===== src/rtl/fl_pkg.sv =====
// Shared constants, field widths and FSM state encoding for the single-precision divider.
package fl_pkg;

  localparam int unsigned FL_W        = 32;
  localparam int unsigned FL_EXP_W    = 8;
  localparam int unsigned FL_MAN_W    = 23;
  localparam int unsigned FL_E_W      = 10;
  localparam int unsigned FL_EXP_BIAS = 127;
  localparam logic [FL_EXP_W-1:0] FL_EXP_MAX = 8'hFF;

  typedef enum logic [1:0] {
    IDLE   = 2'd0,
    DIVIDE = 2'd1,
    NORM   = 2'd2
  } fl_state_t;

endpackage


===== src/rtl/fl_div_special.sv =====
// Combinational classification of zero/inf/NaN operands and the matching early quotient.
module fl_div_special
  import fl_pkg::*;
(
  input  logic [FL_W-1:0] in0,
  input  logic [FL_W-1:0] in1,
  output logic            special_c,
  output logic [FL_W-1:0] result_c
);

  logic sign;
  logic a_zero, a_max, b_zero, b_max;

  always_comb begin
    sign      = in0[FL_W-1] ^ in1[FL_W-1];
    a_zero    = (in0[FL_W-2:0] == '0);
    a_max     = (in0[FL_W-2:FL_MAN_W] == FL_EXP_MAX);
    b_zero    = (in1[FL_W-2:0] == '0);
    b_max     = (in1[FL_W-2:FL_MAN_W] == FL_EXP_MAX);
    special_c = 1'b0;
    result_c  = '0;
    // Dividend zero/inf/NaN passes through ahead of any divisor condition.
    if (a_zero || a_max) begin
      special_c = 1'b1;
      result_c  = {sign, in0[FL_W-2:0]};
    end else if (b_zero) begin
      special_c = 1'b1;
      result_c  = {sign, FL_EXP_MAX, FL_MAN_W'(0)};
    end else if (b_max) begin
      special_c = 1'b1;
      result_c  = {sign, (FL_W-1)'(0)};
    end
  end

endmodule


===== src/rtl/fl_div_32bit.sv =====
// Sequential restoring IEEE-754 single divider, one quotient bit per cycle.
// Define FL_DIV_ROUND_EN for an extra iteration plus sticky bit and round-to-nearest-even.
module fl_div_32bit
  import fl_pkg::*;
#(
  parameter int unsigned EXP_BIAS = FL_EXP_BIAS
) (
  input  logic            clk,
  input  logic            rst_n,
  input  logic            start,
  input  logic [FL_W-1:0] in0,
  input  logic [FL_W-1:0] in1,
  output logic [FL_W-1:0] quotient,
  output logic            busy,
  output logic            done
);

`ifdef FL_DIV_ROUND_EN
  localparam int unsigned ITER = 26;
`else
  localparam int unsigned ITER = 25;
`endif
  localparam int unsigned REM_W = 25;
  localparam int unsigned DIV_W = FL_MAN_W + 1;
  localparam int unsigned CNT_W = 5;

  fl_state_t state, state_nxt;

  logic [REM_W-1:0]        rem, rem_sel, rem_nxt;
  logic [REM_W:0]          diff;
  logic [DIV_W-1:0]        divisor;
  logic [ITER-1:0]         q;
  logic [CNT_W-1:0]        cnt;
  logic signed [FL_E_W-1:0] e_base, e_adj;
  logic                    sign, qbit, last_c;
  logic                    spec_c;
  logic [FL_W-1:0]         spec_res_c, norm_res_c, quotient_nxt;
  logic                    done_nxt;
  logic [FL_MAN_W-1:0]     mant;
`ifdef FL_DIV_ROUND_EN
  logic [DIV_W-1:0]        mant_rnd;
  logic                    guard, sticky;
`endif

  fl_div_special u_special (
    .in0       (in0),
    .in1       (in1),
    .special_c (spec_c),
    .result_c  (spec_res_c)
  );

  // One restoring step: subtract when the partial remainder covers the divisor.
  always_comb begin
    diff    = {1'b0, rem} - {2'b00, divisor};
    qbit    = ~diff[REM_W];
    rem_sel = qbit ? diff[REM_W-1:0] : rem;
    rem_nxt = rem_sel << 1;
    last_c  = (cnt == CNT_W'(ITER - 1));
  end

  always_ff @(posedge clk or negedge rst_n) begin
    if (!rst_n) begin
      rem     <= '0;
      divisor <= '0;
      q       <= '0;
      cnt     <= '0;
      e_base  <= '0;
      sign    <= 1'b0;
    end else if (state == IDLE) begin
      if (start && !spec_c) begin
        rem     <= {2'b01, in0[FL_MAN_W-1:0]};
        divisor <= {1'b1, in1[FL_MAN_W-1:0]};
        q       <= '0;
        cnt     <= '0;
        e_base  <= FL_E_W'(in0[FL_W-2:FL_MAN_W]) - FL_E_W'(in1[FL_W-2:FL_MAN_W])
                   + FL_E_W'(EXP_BIAS);
        sign    <= in0[FL_W-1] ^ in1[FL_W-1];
      end
    end else if (state == DIVIDE) begin
      rem <= rem_nxt;
      q   <= {q[ITER-2:0], qbit};
      cnt <= cnt + CNT_W'(1);
    end
  end

  // Normalise the quotient bits, optionally round, then saturate the exponent.
  always_comb begin
    e_adj = e_base;
`ifdef FL_DIV_ROUND_EN
    if (q[ITER-1]) begin
      mant   = q[ITER-2:2];
      guard  = q[1];
      sticky = q[0] | (|rem);
    end else begin
      mant   = q[ITER-3:1];
      guard  = q[0];
      sticky = |rem;
      e_adj  = e_base - FL_E_W'(1);
    end
    mant_rnd = {1'b0, mant} + DIV_W'(guard & (sticky | mant[0]));
    mant     = mant_rnd[FL_MAN_W-1:0];
    if (mant_rnd[FL_MAN_W]) e_adj = e_adj + FL_E_W'(1);
`else
    if (q[ITER-1]) begin
      mant = q[ITER-2:1];
    end else begin
      mant  = q[ITER-3:0];
      e_adj = e_base - FL_E_W'(1);
    end
`endif
    if (e_adj >= 10'sd255)    norm_res_c = {sign, FL_EXP_MAX, FL_MAN_W'(0)};
    else if (e_adj <= 10'sd0) norm_res_c = {sign, (FL_W-1)'(0)};
    else                      norm_res_c = {sign, e_adj[FL_EXP_W-1:0], mant};
  end

  always_ff @(posedge clk or negedge rst_n) begin
    if (!rst_n) state <= IDLE;
    else        state <= state_nxt;
  end

  always_comb begin
    state_nxt = state;
    case (state)
      IDLE:    if (start && !spec_c) state_nxt = DIVIDE;
      DIVIDE:  if (last_c) state_nxt = NORM;
      NORM:    state_nxt = IDLE;
      default: state_nxt = IDLE;
    endcase
  end

  always_comb begin
    quotient_nxt = quotient;
    done_nxt     = 1'b0;
    case (state)
      IDLE: if (start && spec_c) begin
        quotient_nxt = spec_res_c;
        done_nxt     = 1'b1;
      end
      NORM: begin
        quotient_nxt = norm_res_c;
        done_nxt     = 1'b1;
      end
      default: ;
    endcase
  end

  always_ff @(posedge clk or negedge rst_n) begin
    if (!rst_n) begin
      quotient <= '0;
      done     <= 1'b0;
      busy     <= 1'b0;
    end else begin
      quotient <= quotient_nxt;
      done     <= done_nxt;
      busy     <= (state_nxt != IDLE);
    end
  end

endmodule

===== config.mk =====
export PLATFORM = asap7
export DESIGN_NAME = fl_div_32bit
export DESIGN_NICKNAME = d
export VERILOG_FILES = /design/src/rtl/fl_pkg.sv /design/src/rtl/fl_div_special.sv /design/src/rtl/fl_div_32bit.sv
export SDC_FILE = /design/constraint.sdc
export NUM_CORES = 1
export LEC_CHECK = 0
export BUFFER_PORTS_ARGS = -buffer_cell BUFx2_ASAP7_75t_R
export CORE_ASPECT_RATIO = 1.25
export CORE_UTILIZATION = 50
export CORNER = TC
export DETAILED_ROUTE_END_ITERATION = 8
export GPL_ROUTABILITY_DRIVEN = 0
export HOLD_SLACK_MARGIN = 2.0
export PLACE_DENSITY_LB_ADDON = 0.25
export SKIP_LAST_GASP = 1
export SLEW_MARGIN = 10
export SYNTH_ARGS = -nofsm -noshare
export SYNTH_HDL_FRONTEND = slang
export SYNTH_HIERARCHICAL = 1
export SYNTH_MINIMUM_KEEP_SIZE = 0
export SYNTH_SLANG_ARGS = --single-unit

===== constraint.sdc =====
# times in ps, capacitances in fF
create_clock -name clk -period 450 [get_ports clk]
set_input_delay 67.5 -clock clk [delete_from_list [all_inputs] [get_ports clk]]
set_output_delay 67.5 -clock clk [all_outputs]
set_load 0.5 [all_outputs]

* Word level (Yosys, flattened, before mapping) *
Cells that the tools add are included.

word-level totals
  flip-flop bits (word level) = 126
  output and inout bits = 34
  logic and storage cells = 66

operators by class
  add/sub/neg operators = 5
  reductions and logical operators = 13
  equal/unequal tests = 7
  bitwise gates (word level) = 2
  order comparisons = 2
  multiplexer cells = 27

operators by type and width
  kind                     number
  $mux W25                 6
  $mux W32                 4
  $pmux W32 S2             1
  $logic_not A31 Y1        2
  $mux W31                 2
  $sub A25 B24 Y26         1
  $mux W24                 1
  $mux W23                 1
  $eq A8 B8 Y1 const B     2
  $mux W5                  3
  $add A9 B8 Y10 const B   1
  $ge A10 B9 Y1 const B    1
  $le A10 B1 Y1 const B    1
  $mux W10                 1
  $sub A10 B2 Y10 const B  1
  $sub A8 B8 Y9            1
  $reduce_and A2 Y1        3
  $reduce_bool A2 Y1       3
  $add A5 B1 Y5 const B    1
  $eq A5 B5 Y1 const B     1
  $mux W1                  4
  $mux W2                  2
  $ne A2 B1 Y1 const B     2
  $pmux W2 S2              1
  9 further kinds          10

* Longest topological paths before layout *
  word-level depth = 9
  mapped depth = 13
  gate-level depth less buffers = 13

* By module *
Netlist, hierarchy kept.

modules (own cells, without submodules)
  module          instances  area each (µm²)  sequential area each (µm²)  cells an instance
  fl_div_32bit    1          122.953          47.764                      848
  fl_div_special  1          7.392            0.000                       61

* Worst setup path after synthesis *
Ideal clock, no wire load.

  kind = input to register
  start point = input in0[17]
  end point = register cnt[0]
  arrival = 402.3 ps
  stages = 12
  slack = 28.7 ps
  cell sequence = OR4x1 -> OR5x1 -> OR4x1 -> NAND2x2 -> OR3x1 -> INVx1 -> AO21x1 -> NAND2x1 -> INVx1 -> BUFx2 -> NOR2x1 -> AO21x1

on the way
  cells in the longest elaborated chain, start to end = 7

ends and longest elaborated chain
  item                                line                  text
  start, declared                     fl_div_32bit.sv:11    input logic [FL_W-1:0] in0,
  $logic_not A31 Y1                   fl_div_special.sv:16  a_zero = (in0[FL_W-2:0] == '0);
  $logic_or A1 B1 Y1                  fl_div_special.sv:23  if (a_zero || a_max) begin
  $mux W1                             fl_div_special.sv:23
  net spec_c                          fl_div_32bit.sv:36    logic spec_c;
  $logic_not A1 Y1                    fl_div_32bit.sv:70    if (start && !spec_c) begin
  $logic_and A1 B1 Y1                 fl_div_32bit.sv:70
  $ne A2 B1 Y1 (no source line)       n/a
  $reduce_and A2 Y1 (no source line)  n/a
  end signal, assigned                fl_div_32bit.sv:82    cnt <= cnt + CNT_W'(1);
  end, declared                       fl_div_32bit.sv:33    logic [CNT_W-1:0] cnt;

The timed path passes the listed nets, and every way through them passes these cells.
A chain may end at the register's enable or synchronous reset.

* Worst setup path after layout *
  start point = register rem[6]
  end point = register rem[23]

on the way
  cells in the longest elaborated chain, start to end = 4

ends and longest elaborated chain
  item                    line                text
  start, declared         fl_div_32bit.sv:29  logic [REM_W-1:0] rem, rem_sel, rem_nxt;
  start signal, assigned  fl_div_32bit.sv:71  rem <= {2'b01, in0[FL_MAN_W-1:0]};
  start signal, assigned  fl_div_32bit.sv:80  rem <= rem_nxt;
  $sub A25 B24 Y26        fl_div_32bit.sv:54  diff = {1'b0, rem} - {2'b00, divisor};
  $mux W24                fl_div_32bit.sv:56  rem_sel = qbit ? diff[REM_W-1:0] : rem;
  $mux W25                fl_div_32bit.sv:79  end else if (state == DIVIDE) begin
  $mux W25                fl_div_32bit.sv:69  end else if (state == IDLE) begin

Every way passes these cells. The select of a mux whose other input is x is not followed.

==> impl_metrics.yaml <==
cts:
  ctsRootBufferMaster: "BUFx4"
  clk_pin_slew_ps: 18
  cts_resized: 0
  htree_levels: 4
  cts_sinks: 126
  clk_latency_ps: 86
  cts_tree: "done"
  clk_path_buf_depth: 2
  cts_made_buffers: 17
route:
  postRouteAntennaNets: 0
  drtPass1Iterations: 4
  wl_per_cell_um: 2.36
  drcViolationCount: 0
  wl_m3_um: 1600
  drt_iter0_drc: 197
  drt-m2-wl_um: 1050
  dr_wl_m4_um: 286
  via_count: 9680
  viasPerCell: 7.55
  routed_wl_um: 3020
floorplan:
  fp.dieW_um: 16.4
  ios: 101
  rows: 66
  die_h_um: 20.1
  fp.coreArea_um2: 256
  start_util_pct: 50.9
  dieArea_um2: 330
timing:
  skew_ps: 6.10
  fmax_ghz: 2.28
  worst_pin_slew_ps: 207
  finalCritPeriodShare_pct: 97.3
  fin_ws_ps: 12.1
  finalSetupViolations: 0
  grt_setup_unrepaired: "no"
  period_needed_ps: 438
  fin_hold_ws_ps: 5.17
  relSlewSlack_pct: 35.2
  hold_viol_final: 0
  setup-tns-final_ps: 0
  slew_violations: 0
synthesis:
  synth_top_area_cell: "DFFASRHQNx1"
  yosys_most_used_dff: "DFFASRHQNx1"
  synth_area_leaders: "DFFASRHQNx1 (37%), AO222x2 (6.0%), XNOR2x2 (6.0%), AO21x1 (5.2%), INVx1 (4.1%)"
  async_flop_share_pct: 100
  synth_top_area_share_pct: 36.6
  postSynthCellCount: 909
  synth.ff_latch_count: 126
  syn_area_per_cell_um2: 0.143
  yosysSeqAreaShare_pct: 36.6
  yosys_warnings: 33
  yosysUniqueCellTypes: 50
  syn-cell-area_um2: 130
global_route:
  overflow: 0
  grt_max_degree: 56
  grt_pass1_wl_um: 4670
  grtUsageTotal_pct: 11.3
  grt_pass1_vias: 8637
flow_run:
  cap_violations: 0
worst_setup_path:
  end_kind: "flop"
  worstSetupPathType: "reg -> reg"
  critPathLaunchType: "flop"
  cp.required_ps: 510
  cp_data_arrival_time_ps: 498
  crit_path_max_fanout: 20
pwr:
  switchingPower_uw: 1020
  ir_drop_uv: 6150
  intPower_uw: 1550
  swShare_pct: 39.6
  leakage_uw: 0.111
  power_frac_comb_pct: 60.5
  clock_power_share_pct: 13.9
  pwr-share-seq_pct: 25.7
  power_density_nw_per_um2: 16900
placement:
  dpl_worst_slack_ps: 2.74
  dp.cells: 1243
  io_buffers: 100
  hpwl_um: 2290
hold_path:
  min_path_type: "in -> async"
cells_and_area:
  n_antenna_cell: 0
  final_cells: 1282
  final_util_pct: 59.4
  nets: 1207
  syn2layout_area_growth_pct: 16.7
  drive_gt1_share_pct: 39.4
outcome:
  status: "finished clean"
-- worst max-delay path, stage by stage (launching register included) --
cell	delay, ps
DFFASRHQNx1	81
XNOR2x1	34
AND4x1	35
OA31x2	34
OAI21x1	17
AO21x2	33
AO21x1	31
AOI21x1	29
BUFx6f	36
OA21x2	29
XNOR2x2	36
AOI22x1	14
-- metrics by stage --
stage	area, um^2	total power [uW]
2_1_floorplan	136	2030
3_3_place_gp	145	2190
3_5_place_dp	145	2200
4_1_cts	152	2560
5_1_grt	152	2650
6_report	152	2570
-- layout by cell type, fill, tap and decap left out, drive strengths merged, types with 19 or more instances in the layout --
| master | count |
|---|---|
| INV | 135 |
| AO21 | 78 |
| AND2 | 73 |
| OA21 | 46 |
| AO222 | 45 |
| DFFASRHQN | 126 |
| NAND2 | 44 |
| TIEHI | 126 |
| NOR2 | 36 |
| XNOR2 | 74 |
| BUF | 157 |
| AND3 | 19 |
-- power by group through the flow --
stage | Clock (uW) | Sequential (uW) | Combinational [uW]
6_report | 356 | 660 | 1550
5_1_grt | 369 | 671 | 1610
4_1_cts | 358 | 660 | 1540
3_5_place_dp | 0 | 667 | 1530
3_3_place_gp | 0 | 666 | 1520
2_1_floorplan | 0 | 638 | 1390
-- worst paths after layout --
kind                       startpoint            to  slack, ps  cells after the start
setup / recovery               rem[6]       rem[23]         12                     11
hold / removal                  rst_n        rem[5]          5                      2
setup reg to reg               rem[6]       rem[23]         12                     11
hold reg to reg                 q[21]         q[21]         57                      1
max in group asynchronous       rst_n  quotient[27]        302                      3
min in group clk              in1[14]   divisor[14]          9                      2
-- sequential cells by signal, summed over array words and instances (netlist names) --
signal / flops
quotient: 32
q: 25
rem: 25
divisor: 24
e_base: 10
cnt: 5
state: 2
busy: 1
done: 1
sign: 1
-- metal layers --
layer	vias to the layer above	track usage [%]	share of wire (%)
M1	3467	-	-
M2	5549	25.3	35
M3	587	24.0	53
M4	77	2.67	9.5
M5	0	2.85	2.8
M6	0	0	0
M7	-	0	0
-- what timing repair did --
| action | 4_1_cts | 5_1_grt |
|---|---|---|
| endpoints found under the setup margin | 0 | 1 |
| hold buffers | 4 | 2 |
| endpoints found under the hold margin | 5 | 2 |
| setup buffers | 0 | 1 |
-- cells in the mapped netlist, types with 2 or more instances --
| cell type | n |
|---|---|
| AOI21x1 | 7 |
| OR3x1 | 15 |
| XOR2x2 | 9 |
| BUFx2 | 46 |
| OR2x2 | 3 |
| BUFx6f | 3 |
| INVx1 | 123 |
| OA211x2 | 17 |
| NOR2x1 | 35 |
| OR4x1 | 14 |
| AND2x4 | 20 |
| AND5x1 | 3 |
| AO21x1 | 77 |
| OA21x2 | 46 |
| INVx2 | 2 |
| AND2x2 | 53 |
| BUFx4f | 3 |
| AO222x2 | 45 |
| FAx1 | 3 |
| AO22x1 | 16 |
| OAI22x1 | 18 |
| BUFx12f | 2 |
| AND3x1 | 17 |
| AO32x1 | 5 |
| AOI211x1 | 2 |
| OR5x1 | 6 |
| MAJx2 | 17 |
| DFFASRHQNx1 | 126 |
| OA31x2 | 7 |
| NOR3x1 | 2 |
| AOI22x1 | 3 |
| AND3x2 | 2 |
| XNOR2x1 | 25 |
| OA22x2 | 4 |
| AND4x1 | 12 |
| BUFx3 | 2 |
| XNOR2x2 | 49 |
| NAND2x1 | 43 |
| AO221x1 | 3 |
| OAI21x1 | 13 |
| OA222x2 | 2 |
-- cell type report --
cell class | instances | area [um^2]
fillers | 1387 | 104
well taps | 132 | 3.85
repair buffers | 140 | 11.2
tie cells | 126 | 5.51
flip-flops and latches | 126 | 47.8
clock inverters | 15 | 2.78
multi-input cells | 601 | 72.2
clock buffers | 17 | 3.37
inverters | 125 | 5.50
-- logic make-up (layout without fill, tap and decap cells) --
| family | Yosys count | after routing | synth area share, % |
|---|---|---|---|
| buffers and inverters | 181 | 297 | 7.93 |
| XOR/XNOR | 84 | 84 | 10.6 |
| AND/OR/NAND/NOR | 228 | 228 | 17.0 |
| flip-flops | 126 | 126 | 36.6 |
| other | 1 | 126 | 0.0336 |
| adder cells (fa/ha/maj) | 20 | 20 | 2.18 |
| AO/OA/AOI/OAI | 269 | 269 | 25.6 |
Power figures use the tool's default switching activity.
